[src/rtl/inst_fetch.sv]
// inst_fetch: RV32I instruction fetch stage.
// Assembles each instruction from four byte reads and hands it to decode.
module inst_fetch #(
    parameter logic [31:0] RESET_PC = 32'h0000_0000
) (
    input  logic        clk,
    input  logic        rst,
    input  logic        stall_in,
    input  logic        branch_flag,
    input  logic [31:0] new_addr,
    output logic        mem_re,
    output logic [31:0] mem_addr,
    input  logic        mem_busy,
    input  logic [7:0]  mem_rdata,
    output logic        inst_valid,
    output logic [31:0] inst_out,
    output logic [31:0] addr_out
);

    localparam logic [1:0] ISSUE   = 2'd0;
    localparam logic [1:0] DRAIN   = 2'd1;
    localparam logic [1:0] PRESENT = 2'd2;

    logic [1:0]  state_q, state_d;
    logic [31:0] pc_q, pc_d;
    logic [2:0]  req_cnt_q, req_cnt_d;
    logic        pend_q, pend_d;
    logic [2:0]  rcv_cnt_q, rcv_cnt_d;
    logic [31:0] buf_q, buf_d;
    logic        valid_q, valid_d;
    logic [31:0] inst_q, inst_d;
    logic [31:0] addr_q, addr_d;
    logic        accept;

    // Request port: raised only while issuing, never during reset.
    always_comb begin
        mem_re   = (state_q == ISSUE) & ~rst;
        mem_addr = pc_q + {29'd0, req_cnt_q};
        accept   = mem_re & ~mem_busy;
    end

    assign inst_valid = valid_q;
    assign inst_out   = inst_q;
    assign addr_out   = addr_q;

    // Next-state: request counting, byte capture and FSM sequencing.
    always_comb begin
        state_d   = state_q;
        pc_d      = pc_q;
        req_cnt_d = req_cnt_q;
        pend_d    = accept;
        rcv_cnt_d = rcv_cnt_q;
        buf_d     = buf_q;
        valid_d   = valid_q;
        inst_d    = inst_q;
        addr_d    = addr_q;

        if (accept) begin
            req_cnt_d = req_cnt_q + 3'd1;
        end

        // Byte lands the cycle after its request; busy does not matter here.
        if (pend_q) begin
            buf_d[{rcv_cnt_q[1:0], 3'b000} +: 8] = mem_rdata;
            rcv_cnt_d = rcv_cnt_q + 3'd1;
        end

        case (state_q)
            ISSUE: begin
                if (accept && req_cnt_q == 3'd3) begin
                    state_d = DRAIN;
                end
            end
            DRAIN: begin
                // Last byte goes straight into the output word.
                if (pend_q && rcv_cnt_q == 3'd3) begin
                    valid_d = 1'b1;
                    inst_d  = {mem_rdata, buf_q[23:0]};
                    addr_d  = pc_q;
                    state_d = PRESENT;
                end
            end
            PRESENT: begin
                if (!stall_in) begin
                    pc_d      = branch_flag ? new_addr : pc_q + 32'd4;
                    valid_d   = 1'b0;
                    inst_d    = 32'd0;
                    addr_d    = 32'd0;
                    req_cnt_d = 3'd0;
                    rcv_cnt_d = 3'd0;
                    state_d   = ISSUE;
                end
            end
            default: begin
                state_d = ISSUE;
            end
        endcase
    end

    // State registers with synchronous reset.
    always_ff @(posedge clk) begin
        if (rst) begin
            state_q   <= ISSUE;
            pc_q      <= RESET_PC;
            req_cnt_q <= 3'd0;
            pend_q    <= 1'b0;
            rcv_cnt_q <= 3'd0;
            buf_q     <= 32'd0;
            valid_q   <= 1'b0;
            inst_q    <= 32'd0;
            addr_q    <= 32'd0;
        end else begin
            state_q   <= state_d;
            pc_q      <= pc_d;
            req_cnt_q <= req_cnt_d;
            pend_q    <= pend_d;
            rcv_cnt_q <= rcv_cnt_d;
            buf_q     <= buf_d;
            valid_q   <= valid_d;
            inst_q    <= inst_d;
            addr_q    <= addr_d;
        end
    end

endmodule

[config.mk]
export PLATFORM = asap7
export DESIGN_NAME = inst_fetch
export DESIGN_NICKNAME = d
export VERILOG_FILES = /design/src/rtl/inst_fetch.sv
export SDC_FILE = /design/constraint.sdc
export NUM_CORES = 1
export LEC_CHECK = 0
export BUFFER_PORTS_ARGS = -buffer_cell BUFx2_ASAP7_75t_R
export CAP_MARGIN = 0
export CORE_MARGIN = 0.5
export CORE_UTILIZATION = 56
export CORNER = BC
export DETAILED_ROUTE_END_ITERATION = 8
export MAX_ROUTING_LAYER = M5
export PLACE_DENSITY = 0.8
export SYNTH_ARGS = -nofsm -noshare
export SYNTH_HDL_FRONTEND = slang
export SYNTH_SLANG_ARGS = --single-unit
[constraint.sdc]
# times in ps, capacitances in fF
create_clock -name clk -period 510 [get_ports clk]
set_input_delay 25.5 -clock clk [delete_from_list [all_inputs] [get_ports clk]]
set_output_delay 25.5 -clock clk [all_outputs]
set_load 2 [all_outputs]
# Word-level counts from Yosys, hierarchy flattened
# Cells that the tools add are included.
[totals]
register_bits = 138
input_bits = 45
output_inout_bits = 98
[op_classes]
n_addsub = 5
eq_ne = 7
n_shift = 2
mux = 20
n_bitwise = 5
reduce_logical = 7
[ops]
columns = ["op", "n"]
rows = [
  ["2-to-1 mux 32 bit", 4],
  ["one-hot mux 32 bit (2 select lines)", 2],
  ["adder 32 x 3 -> 32 bit", 1],
  ["adder 32 x 3 -> 32 bit, second input constant", 1],
  ["bitwise mux 32 bit", 1],
  ["variable shift 8 x 7 -> 32 bit, first input constant", 1],
  ["variable part select 8 x 7 -> 32 bit", 1],
  ["2-to-1 mux 3 bit", 6],
  ["negator 5 -> 7 bit", 1],
  ["adder 3 x 1 -> 3 bit, second input constant", 2],
  ["equality test 3 x 2 -> 1 bit, second input constant", 2],
  ["2-to-1 mux 2 bit", 3],
  ["one-hot mux 2 bit (3 select lines)", 1],
  ["AND reduction 3 bit", 2],
  ["!= test 2 bit, second input constant", 2],
  ["inverter 1 bit", 3],
  ["AND 1 bit", 2],
  ["equality test 2 x 1 -> 1 bit, second input constant", 1],
  ["equality test 2 bit, second input constant", 1],
  ["logical AND 1 bit", 2],
  ["zero test 2 bit", 1],
  ["2-to-1 mux 1 bit", 2],
  ["!= test 2 x 1 -> 1 bit, second input constant", 1],
  ["one-hot mux 1 bit (2 select lines)", 1],
  ["2 further kinds", 2],
]

# Depth between registers and ports, before layout
# Gate-level depths: netlist (run 1).
[logic_depth]
word_depth = 6
ltp_mapped = 8
mapped_depth_nobuf = 7

# Least setup slack after synthesis (run 1)
# Ideal clock, no wire load.
[synth_path]
path_kind = "reg2out"
start = "reg req_cnt_q[0]"
end = "out mem_addr[22]"
arrival_time_ps = 236.3
path_slack_ps = 248.2
path_stages_with_launch = 9
path_buffers = 1
path_cell_list = "DFFHQNx1 > BUFx2 > NOR2x1 > FAx1 > MAJx2 > OR4x1 > OR5x1 > OR3x1 > XOR2x2"
[synth_between]
elab_chain_cells = 1
[synth_rtl]
columns = ["item", "line", "source"]
rows = [
  ["start: declaration", "26", "logic [2:0] req_cnt_q, req_cnt_d;"],
  ["start signal: assignment", "115", "req_cnt_q <= req_cnt_d;"],
  ["adder 32 x 3 -> 32 bit", "38", "mem_addr = pc_q + {29'd0, req_cnt_q};"],
  ["end: declaration", "12", "output logic [31:0] mem_addr,"],
]
# No other way between the ends.

# Worst setup path in the final report (run 1)
[layout_path]
start = "reg pc_q[6]"
end = "out mem_addr[28]"
[layout_between]
elab_chain_cells = 1
[layout_rtl]
columns = ["item", "line", "source"]
rows = [
  ["start: declaration", "25", "logic [31:0] pc_q, pc_d;"],
  ["start signal: assignment", "114", "pc_q <= pc_d;"],
  ["adder 32 x 3 -> 32 bit", "38", ""],
]
# No other way between the ends.

==> impl_results.md, run 1 <==
* Residual DRC count at 0
* Vias in the first global route at 6975
* IO buf count at 142
* Max Slew Vio Count at 0
* FFs w/ async S/R, synth at 0%
* Cell area after layout at 114 µm²
* Post-DP HPWL at 1.43 mm
* 1st-iter DRT viols at 266
* Die H at 13.9 µm
* Grt total ovfl at 0
* Max-cap violation count at 0
* Reg2Reg Setup Slack at 182 ps
* Crit path required time at 485 ps
* Critical path cell sequence: OR4x1 -> OR3x1 -> OR4x1 -> OR3x1 -> XOR2x2 -> BUFx2
* Min Hold Slack at 2.09 ps
* Top delay family on crit path: simple AND/OR/NAND/NOR gates
* Slowest cell on the critical path: DFFHQNx1
* Clk root buf: BUFx4
* Cells after Synth at 710
* Net Switching at 0.000203 W
* GRT Total Usage at 17.3%
* Yosys synthesis warning count at 1
* CTS max path bufs at 2
* Period utilization at 72.7%
* Top FF cell, synth: DFFHQNx1
* WHS Path Cells at 5
* Synth Cell Area at 93.8 µm²
* RR Endpoint: addr_out[26]
* Min-delay worst type: in -> reg
* Clock sinks at 130
* DR WL/cell at 2.12 µm
* CTS tree: done
* RD Place Congestion at 0.620
* Largest fanout on the critical path at 12
* Clock share of power at 51.3%
* Synth unique cells at 34
* RSZ-0062 raised after global routing: false
* Most frequent cells in the layout: 217 x BUFx2, 130 x DFFHQNx1, 114 x INVx1
* End-of-flow core utilization at 69.9%
* Final WL at 2.12 mm
* CP Class: reg -> out
* Diodes inserted at 0
* ANT nets after route at 0
* Worst-path clk slew at 12 ps
* Crit path buffers/inverters at 1
* Starting Density at 57.5%
* Die W at 13.9 µm
* Die area at 194 µm²
* Max frequency at 2700 MHz
* Worst Hold Path EP: pc_q[15]
* Seq/Total Area, Yosys at 40.4%
* DR pass1 iterations at 4
* Hold path startpoint: new_addr[15]
* First-pass GRT wire length at 3.34 mm
* Fin Clk Skew at 8.25 ps
* Final Hold Fails at 0
* Worst slew margin at 32.3%
* Via/cell ratio at 7.44
* Final count of negative-setup-slack endpoints at 0
* Core area at 163 µm²
* CP startpoint kind: register
* # IOs at 143
* Flop pwr share at 42.5%
* FP Rows at 47
* Area after DPL at 103 µm²
* Commonest non-fill, non-tap cell in the layout: BUFx2
* Num CTS Buffers at 17
* Post-synthesis register bit count at 130
* Final nets at 935
* Largest net degree at the start of global routing at 43
* Final min period at 371 ps
* Setup tns final at 0 ps
* Switching share of power at 21.8%
* Vias at 7412
* H-tree depth at 4
* Status: finished clean
* Worst-Skew Late Latency at 65 ps
* Post_cts resized at 0
* RR Startpoint: state_q[0]
* Total power at 0.000930 W
* Post-Syn Nets at 756
* Cell Pwr Density at 8160 nW/µm²
* CP arrival at 345 ps
* P_int at 0.000728 W
* Area delta synth->final at 21.6%
* Peak per-stage delay on the critical path at 62 ps
* Comb pwr share at 6.2%
* Leak Pwr at 70.5 nW
* Share of layout cells above drive strength 1 at 41.5%
* Worst vdd ir at 0.00340 V
* Critical path origin: pc_q[6]
* Cell depth of the worst flop-to-flop path at 6
* Mean cell area of the mapped netlist at 0.132 µm²
* CP Capture Type: primary output
* Worst slew pin tran at 217 ps
[metal layers]
metal | wire [µm] | GRT usage (%) | share of wire (%) | vias up
M5 | 72 | 3.92 | 3.4 | 0
M6 | 0 | - | 0 | 0
M4 | 226 | 3.76 | 11 | 106
M3 | 1050 | 26.9 | 50 | 567
M2 | 765 | 30.3 | 36 | 3939
M7 | 0 | - | 0 | -
M1 | - | - | - | 2800
[flip-flops by register name, summed over array words and instances (netlist names)]
signal,count
inst_out,32
req_cnt_q,3
pc_q,32
rcv_cnt_q,3
addr_out,32
inst_valid,1
pend_q,1
state_q,2
buf_q,24
[cell usage after synthesis (3+ instances only)]
cell type | number | area (µm²)
AO21x1 | 22 | 1.92
OR3x1 | 38 | 3.32
OAI21x1 | 12 | 1.40
DFFHQNx1 | 130 | 37.9
NOR3x1 | 3 | 0.481
BUFx3 | 8 | 0.700
AOI21x1 | 12 | 1.40
BUFx2 | 50 | 3.65
XNOR2x2 | 20 | 3.21
OR2x2 | 17 | 1.49
NOR2x1 | 17 | 1.49
AND5x1 | 3 | 0.350
XOR2x2 | 11 | 1.76
OR5x1 | 10 | 1.17
AND2x2 | 11 | 0.962
INVx1 | 114 | 4.99
OA21x2 | 25 | 2.55
AO22x1 | 4 | 0.525
OA211x2 | 33 | 3.85
OAI22x1 | 70 | 10.2
BUFx6f | 3 | 0.437
OR4x1 | 23 | 2.35
AND3x1 | 11 | 0.962
AO32x1 | 11 | 1.28
AO221x1 | 4 | 0.583
NAND2x1 | 40 | 3.50
[final cells by class]
| cell class | instances | area [µm²] |
|---|---|---|
| Timing Repair Buffer | 221 | 16.2 |
| Clock inverter | 7 | 0.627 |
| Sequential cell | 130 | 37.9 |
| Clock buffer | 25 | 5.41 |
| Tap cell | 94 | 2.74 |
| Fill cell | 788 | 49.0 |
| Inverter | 114 | 4.99 |
| Multi-Input combinational cell | 405 | 46.1 |
[worst reg2reg max path, stage delays in order (launching register included)]
cell	delay [ps]
DFFHQNx1	47
INVx1	17
OR3x1	73
AND2x2	55
NAND2x2	44
BUFx3	55
OAI22x1	28
[through the flow]
stage / setup WS, ps / instances
floorplan: 248 / 710
global placement: 197 / 889
detailed placement: 190 / 889
CTS: 144 / 982
global route: 131 / 996
finish: 139 / 996
[logic make-up after synthesis]
| family | Yosys count | share of synthesized area (%) |
|---|---|---|
| buffers and inverters | 175 | 10.4 |
| xor gates and xnor gates | 32 | 5.49 |
| DFF | 130 | 40.4 |
| adders and majority gates | 2 | 0.358 |
| and+or+nand+nor | 174 | 17.2 |
| AOI/OAI and AO/OA | 197 | 26.1 |
[power groups by stage]
stage	registers [W]	logic (W)	clock network, W
final	0.000395	0.0000573	0.000478
after global routing	0.000395	0.0000594	0.000493
after CTS	0.000396	0.0000543	0.000479
after detailed placement	0.000407	0.0000443	0
after global placement	0.000407	0.0000439	0
after floorplan	0.000406	0.0000335	0
[how the worst max path moves through the flow]
stage	end	slack [ps]	cells past startpoint
global route	mem_addr[28]	131	6
detailed placement	addr_out[20]	190	6
finish	mem_addr[28]	139	6
CTS	mem_addr[28]	144	6
global placement	addr_out[22]	197	6
floorplan	mem_addr[22]	248	8
[repair_timing]
action,in CTS,in global routing
endpoints found under the setup margin,0,0
hold buffers,61,14
hold endpoints to repair,61,26
setup buffers,0,0
(Power assumes the default switching activity.)
==> run 2, diff against run 1 <==
--- a/config.mk
+++ b/config.mk
@@ -8,11 +8,11 @@
 export BUFFER_PORTS_ARGS = -buffer_cell BUFx2_ASAP7_75t_R
 export CAP_MARGIN = 0
 export CORE_MARGIN = 0.5
-export CORE_UTILIZATION = 56
+export CORE_UTILIZATION = 51
 export CORNER = BC
 export DETAILED_ROUTE_END_ITERATION = 8
 export MAX_ROUTING_LAYER = M5
-export PLACE_DENSITY = 0.8
+export PLACE_DENSITY = 0.77
 export SYNTH_ARGS = -nofsm -noshare
 export SYNTH_HDL_FRONTEND = slang
 export SYNTH_SLANG_ARGS = --single-unit
==> constraint.sdc (replaced) <==
# times in ps, capacitances in fF
create_clock -name clk -period 330 [get_ports clk]
set_input_delay 16.5 -clock clk [delete_from_list [all_inputs] [get_ports clk]]
set_output_delay 16.5 -clock clk [all_outputs]
set_load 2 [all_outputs]
==> run 2 against run 1 <==
Compared with the run above: utilization shrank 4.3 points; final area increased by 4.9%; combinational power increased by 69%; global-route usage decreased by 1.0 points; clock power grew 54%; critical endpoint is now mem_addr[22]; largest cell class unchanged.
==> impl_results.md, run 2 (synthesis results as in run 1) <==
* Status: finished clean (unchanged)
* P_int at 0.00106 W (was 0.000728 W)
* DR WL/cell at 2.14 µm (was 2.12 µm)
* Cell depth of the worst flop-to-flop path at 6 (unchanged)
* CP Class: reg -> out (unchanged)
* Final min period at 324 ps
* Vias at 7637 (was 7412)
* RR Endpoint: pc_q[25] (was addr_out[26])
* Peak per-stage delay on the critical path at 46 ps (was 62 ps)
* Net Switching at 0.000382 W (was 0.000203 W)
* RSZ-0062 raised after global routing: true (was false)
* Max frequency at 3090 MHz
* Worst vdd ir at 0.00460 V (was 0.00340 V)
* Post-DP HPWL at 1.47 mm (was 1.43 mm)
* Clock sinks at 130 (unchanged)
* Final nets at 982 (was 935)
* Top delay family on crit path: simple AND/OR/NAND/NOR gates (unchanged)
* Share of layout cells above drive strength 1 at 45.2% (was 41.5%)
* CP arrival at 307 ps (was 345 ps)
* Commonest non-fill, non-tap cell in the layout: BUFx2 (unchanged)
* Area after DPL at 104 µm² (was 103 µm²)
* First-pass GRT wire length at 3.41 mm (was 3.34 mm)
* Die W at 14.6 µm (was 13.9 µm)
* Residual DRC count at 0 (unchanged)
* Die H at 14.6 µm (was 13.9 µm)
* Max-cap violation count at 0 (unchanged)
* Die area at 212 µm² (was 194 µm²)
* H-tree depth at 4 (unchanged)
* Hold path startpoint: new_addr[7] (was new_addr[15])
* DR pass1 iterations at 4 (unchanged)
* Core area at 182 µm² (was 163 µm²)
* Comb pwr share at 6.7% (was 6.2%)
* Leak Pwr at 75.5 nW (was 70.5 nW)
* Worst-Skew Late Latency at 63 ps (was 65 ps)
* Slowest cell on the critical path: OR5x1 (was DFFHQNx1)
* ANT nets after route at 0 (unchanged)
* Cell area after layout at 120 µm² (was 114 µm²)
* Grt total ovfl at 0 (unchanged)
* 1st-iter DRT viols at 172 (was 266)
* Num CTS Buffers at 17 (unchanged)
* Worst slew margin at 53.9% (was 32.3%)
* Fin Clk Skew at 5.18 ps (was 8.25 ps)
* # IOs at 143 (unchanged)
* Cell Pwr Density at 12100 nW/µm² (was 8160 nW/µm²)
* Crit path buffers/inverters at 1 (unchanged)
* Final Hold Fails at 0 (unchanged)
* Most frequent cells in the layout: 239 x BUFx2, 123 x DFFHQNx1, 114 x INVx1 (was 217 x BUFx2, 130 x DFFHQNx1, 114 x INVx1)
* Setup ws final at 6.09 ps (was 139 ps)
* Via/cell ratio at 7.28 (was 7.44)
* Starting Density at 51.4% (was 57.5%)
* Largest net degree at the start of global routing at 42 (was 43)
* GRT Total Usage at 16.3% (was 17.3%)
* Crit path required time at 314 ps (was 485 ps)
* CP startpoint kind: register (unchanged)
* Worst-path clk slew at 14 ps (was 12 ps)
* Clk root buf: BUFx4 (unchanged)
* Final WL at 2.24 mm (was 2.12 mm)
* Reg2Reg Setup Slack at 72 ps (was 182 ps)
* Flop pwr share at 42.2% (was 42.5%)
* Vias in the first global route at 7096 (was 6975)
* RR Startpoint: pc_q[2] (was state_q[0])
* Diodes inserted at 0 (unchanged)
* Max Slew Vio Count at 0 (unchanged)
* Period utilization at 98.2%
* Place WS at 47.0 ps (was 190 ps)
* End-of-flow core utilization at 65.6% (was 69.9%)
* FP Rows at 50 (was 47)
* Setup tns final at 0 ps (unchanged)
* Worst slew pin tran at 148 ps (was 217 ps)
* WHS Path Cells at 6 (was 5)
* CP Capture Type: primary output (unchanged)
* Switching share of power at 26.5% (was 21.8%)
* Area delta synth->final at 27.6% (was 21.6%)
* Final count of negative-setup-slack endpoints at 0 (unchanged)
* Min-delay worst type: in -> reg (unchanged)
* CTS tree: done (unchanged)
* Worst Hold Path EP: pc_q[7] (was pc_q[15])
* IO buf count at 142 (unchanged)
* Largest fanout on the critical path at 4 (was 12)
* Min Hold Slack at 2.05 ps (was 2.09 ps)
* Clock share of power at 51.1% (was 51.3%)
* RD Place Congestion at 0.626 (was 0.620)
* CTS max path bufs at 2 (unchanged)
* Critical path cell sequence: NOR2x1 -> FAx1 -> MAJx2 -> OR4x1 -> OR5x1 -> OR3x1 -> XOR2x2 -> BUFx3 (was OR4x1 -> OR3x1 -> OR4x1 -> OR3x1 -> XOR2x2 -> BUFx2)
-- run 2: worst max-delay path by stage --
stage	startpoint	to	slack (ps)	cells past startpoint
after floorplan	req_cnt_q[0]	mem_addr[22]	77	8
after global placement	req_cnt_q[0]	mem_addr[22]	52	8
after detailed placement	req_cnt_q[0]	mem_addr[22]	47	8
after CTS	pc_q[8]	mem_addr[28]	2	6
after global routing	req_cnt_q[0]	mem_addr[22]	-4	8
final	req_cnt_q[0]	mem_addr[22]	6	8
-- run 2: power by group through the flow --
stage / combinational (W) / clock [W] / sequential (W)
2_1_floorplan: 0.0000517 / 0 / 0.000628
3_3_place_gp: 0.0000698 / 0 / 0.000629
3_5_place_dp: 0.0000702 / 0 / 0.000629
4_1_cts: 0.0000957 / 0.000738 / 0.000609
5_1_grt: 0.000101 / 0.000759 / 0.000609
6_report: 0.0000971 / 0.000738 / 0.000609
-- run 2: tightest hold or removal path, cell delays in order --
cell	delay, ps
BUFx2	10
BUFx2	12
BUFx2	12
NAND2x1	6
OA21x2	13
OAI22x1	6
-- run 2: repair_timing --
item,in CTS,in global routing
hold buffers,96,2
resized for setup,5,5
cloned,0,1
hold endpoints to repair,67,2
endpoints found under the setup margin,14,7
pin swaps,2,9
setup buffers,5,9
-- run 2: cell type report --
| type | instances | area, µm² |
|---|---|---|
| fill | 860 | 62.6 |
| multi-input combinational | 406 | 46.3 |
| sequential | 130 | 38.0 |
| timing repair buffer | 267 | 20.0 |
| inverter | 114 | 4.99 |
| clock buffer | 19 | 4.24 |
| clock inverter | 13 | 3.16 |
| tap | 100 | 2.92 |
-- run 2: per-layer routing --
layer | up-vias | GRT usage, % | routed length [µm]
M2 | 4048 | 28.7 | 805
M4 | 116 | 3.01 | 232
M7 | - | - | 0
M3 | 577 | 25.5 | 1120
M5 | 0 | 3.97 | 84
M1 | 2896 | - | -
M6 | 0 | - | 0
-- run 2: through the flow --
step / power (W) / std cells
after CTS: 0.00144 / 1037
after global routing: 0.00147 / 1049
after global placement: 0.000699 / 904
after detailed placement: 0.000699 / 904
after floorplan: 0.000680 / 710
final: 0.00144 / 1049
==> run 3, diff against run 2 <==
==> constraint.sdc (replaced) <==
# times in ps, capacitances in fF
create_clock -name clk -period 270 [get_ports clk]
set_input_delay 13.5 -clock clk [delete_from_list [all_inputs] [get_ports clk]]
set_output_delay 13.5 -clock clk [all_outputs]
set_load 2 [all_outputs]
==> run 3 against run 2 <==
Compared with the run above: the flow now finishes with violations (setup timing); combinational power grew 28%; final cell count grew 5.2%; critical path depth is the same; clock-buffer cell count grew 1; power grew 22%; first-iteration DRC count grew 13%; global-route usage grew 1.1 points; via count grew 3.1%; die area is the same; final area grew 4.5%; clock power grew 22%; critical endpoint unchanged; largest cell class unchanged; highest routed layer unchanged.
==> impl_results.md, run 3 (synthesis results as in run 1) <==
* Core area at 182 µm² (unchanged)
* Final WL at 2.34 mm (was 2.24 mm)
* CTS tree: done (unchanged)
* CP Class: reg -> out (unchanged)
* Min-delay worst type: in -> reg (unchanged)
* CTS max path bufs at 2 (unchanged)
* Grt total ovfl at 0 (unchanged)
* End-of-flow core utilization at 68.6% (was 65.6%)
* Max Slew Vio Count at 0 (unchanged)
* Non-filler instance count after layout at 1104 (was 1049)
* Fin Clk Skew at 4.00 ps (was 5.18 ps)
* Max-cap violation count at 0 (unchanged)
* CP startpoint kind: register (unchanged)
* Die H at 14.6 µm (unchanged)
* Largest fanout on the critical path at 4 (unchanged)
* Place WS at 15.8 ps (was 47.0 ps)
* Flop pwr share at 42.2% (about the same)
* Die area at 212 µm² (unchanged)
* Cell Pwr Density at 14100 nW/µm² (was 12100 nW/µm²)
* DR WL/cell at 2.12 µm (was 2.14 µm)
* RD Place Congestion at 0.648 (was 0.626)
* Setup tns final at -386 ps (was 0 ps)
* IO buf count at 142 (unchanged)
* Clock sinks at 130 (unchanged)
* Post-DP HPWL at 1.51 mm (was 1.47 mm)
* Final nets at 1037 (was 982)
* Residual DRC count at 0 (unchanged)
* Area delta synth->final at 33.4% (was 27.6%)
* Period utilization at 117%
* Max frequency at 3170 MHz
* Switching share of power at 25.4% (was 26.5%)
* Setup ws final at -45.0 ps (was 6.09 ps)
* Final Hold Fails at 0 (unchanged)
* Clock share of power at 50.8% (was 51.1%)
* Comb pwr share at 7.0% (was 6.7%)
* CP Capture Type: primary output (unchanged)
* First-pass GRT wire length at 3.64 mm (was 3.41 mm)
* Clk root buf: BUFx4 (unchanged)
* CP arrival at 302 ps (was 307 ps)
* Worst-Skew Late Latency at 63 ps (about the same)
* 1st-iter DRT viols at 195 (was 172)
* Worst vdd ir at 0.00634 V (was 0.00460 V)
* Commonest non-fill, non-tap cell in the layout: BUFx2 (unchanged)
* Net Switching at 0.000448 W (was 0.000382 W)
* Starting Density at 51.4% (unchanged)
* # IOs at 143 (unchanged)
* Worst slew margin at 64.6% (was 53.9%)
* Diodes inserted at 0 (unchanged)
* Vias in the first global route at 7591 (was 7096)
* ANT nets after route at 0 (unchanged)
* Via/cell ratio at 7.13 (was 7.28)
* Num CTS Buffers at 17 (unchanged)
* Crit path required time at 257 ps (was 314 ps)
* Share of layout cells above drive strength 1 at 48.7% (was 45.2%)
* P_int at 0.00132 W (was 0.00106 W)
* Die W at 14.6 µm (unchanged)
* Vias at 7876 (was 7637)
* DR pass1 iterations at 4 (unchanged)
* Min Hold Slack at 1.98 ps (was 2.05 ps)
* RSZ-0062 raised after global routing: true (unchanged)
* Failing checks: setup timing
* GRT Total Usage at 17.5% (was 16.3%)
* FP Rows at 50 (unchanged)
* H-tree depth at 4 (unchanged)
* DP Cell Count at 927 (was 904)
* Status: complete, but fails checks (was finished clean)
* Leak Pwr at 84.3 nW (was 75.5 nW)
* Largest net degree at the start of global routing at 47 (was 42)
* Final count of negative-setup-slack endpoints at 26 (was 0)
* Worst slew pin tran at 113 ps (was 148 ps)
* Most frequent cells in the layout: 224 x BUFx2, 127 x DFFHQNx1, 113 x INVx1 (was 239 x BUFx2, 123 x DFFHQNx1, 114 x INVx1)
* Final min period at 315 ps
* Worst-path clk slew at 13 ps (was 14 ps)
run 3: cell count changes in the layout (fill, tap and decap cells not counted), sizes merged:
cell / delta
CKINVDC: -1
BUF: +56
run 3: worst paths after layout:
path,startpoint,endpoint,slack [ps],depth (start not counted)
max,req_cnt_q[0],mem_addr[22],-45,8
min reg2reg,buf_q[0],inst_out[0],34,1
min,mem_rdata[2],buf_q[18],2,4
max reg2reg,pc_q[2],pc_q[13],14,9
run 3: power by group through the flow:
stage	sequential [W]	clock (W)	combinational, W
after floorplan	0.000767	0	0.0000632
after global placement	0.000767	0	0.0000877
after detailed placement	0.000768	0	0.0000886
after CTS	0.000745	0.000900	0.000121
after global routing	0.000744	0.000924	0.000128
final	0.000744	0.000898	0.000124
run 3: final cells by class:
cell class,count,area [µm²]
clock inverter,12,2.74
multi-input combinational,406,46.7
timing repair buffer,322,25.3
tap,100,2.92
sequential,130,38.0
fill,761,57.2
clock buffer,20,4.48
inverter,114,5.00
run 3: worst max-delay path, stage by stage, from the launching register on:
cell	delay [ps]
DFFHQNx1	41
NOR2x1	14
FAx1	20
MAJx2	24
OR4x1	29
OR5x1	46
OR3x1	26
XOR2x2	25
BUFx3	13
run 3: metal layers:
layer | track usage, % | routed length [µm]
M5 | 3.64 | 74
M2 | 30.5 | 810
M4 | 3.40 | 274
M3 | 27.7 | 1180
M7 | - | 0
M6 | - | 0
run 3: metrics by stage:
step | cell area [µm²] | total power (W)
2_1_floorplan | 93.8 | 0.000831
3_3_place_gp | 106 | 0.000855
3_5_place_dp | 106 | 0.000856
4_1_cts | 124 | 0.00177
5_1_grt | 125 | 0.00180
6_report | 125 | 0.00177
run 3: timing repair:
action,4_1_cts,5_1_grt
gates cloned,1,0
resized for setup,40,7
pin swaps,37,21
setup buffers,24,12
setup endpoints to repair,25,27
hold endpoints to repair,69,3
hold buffers,109,1
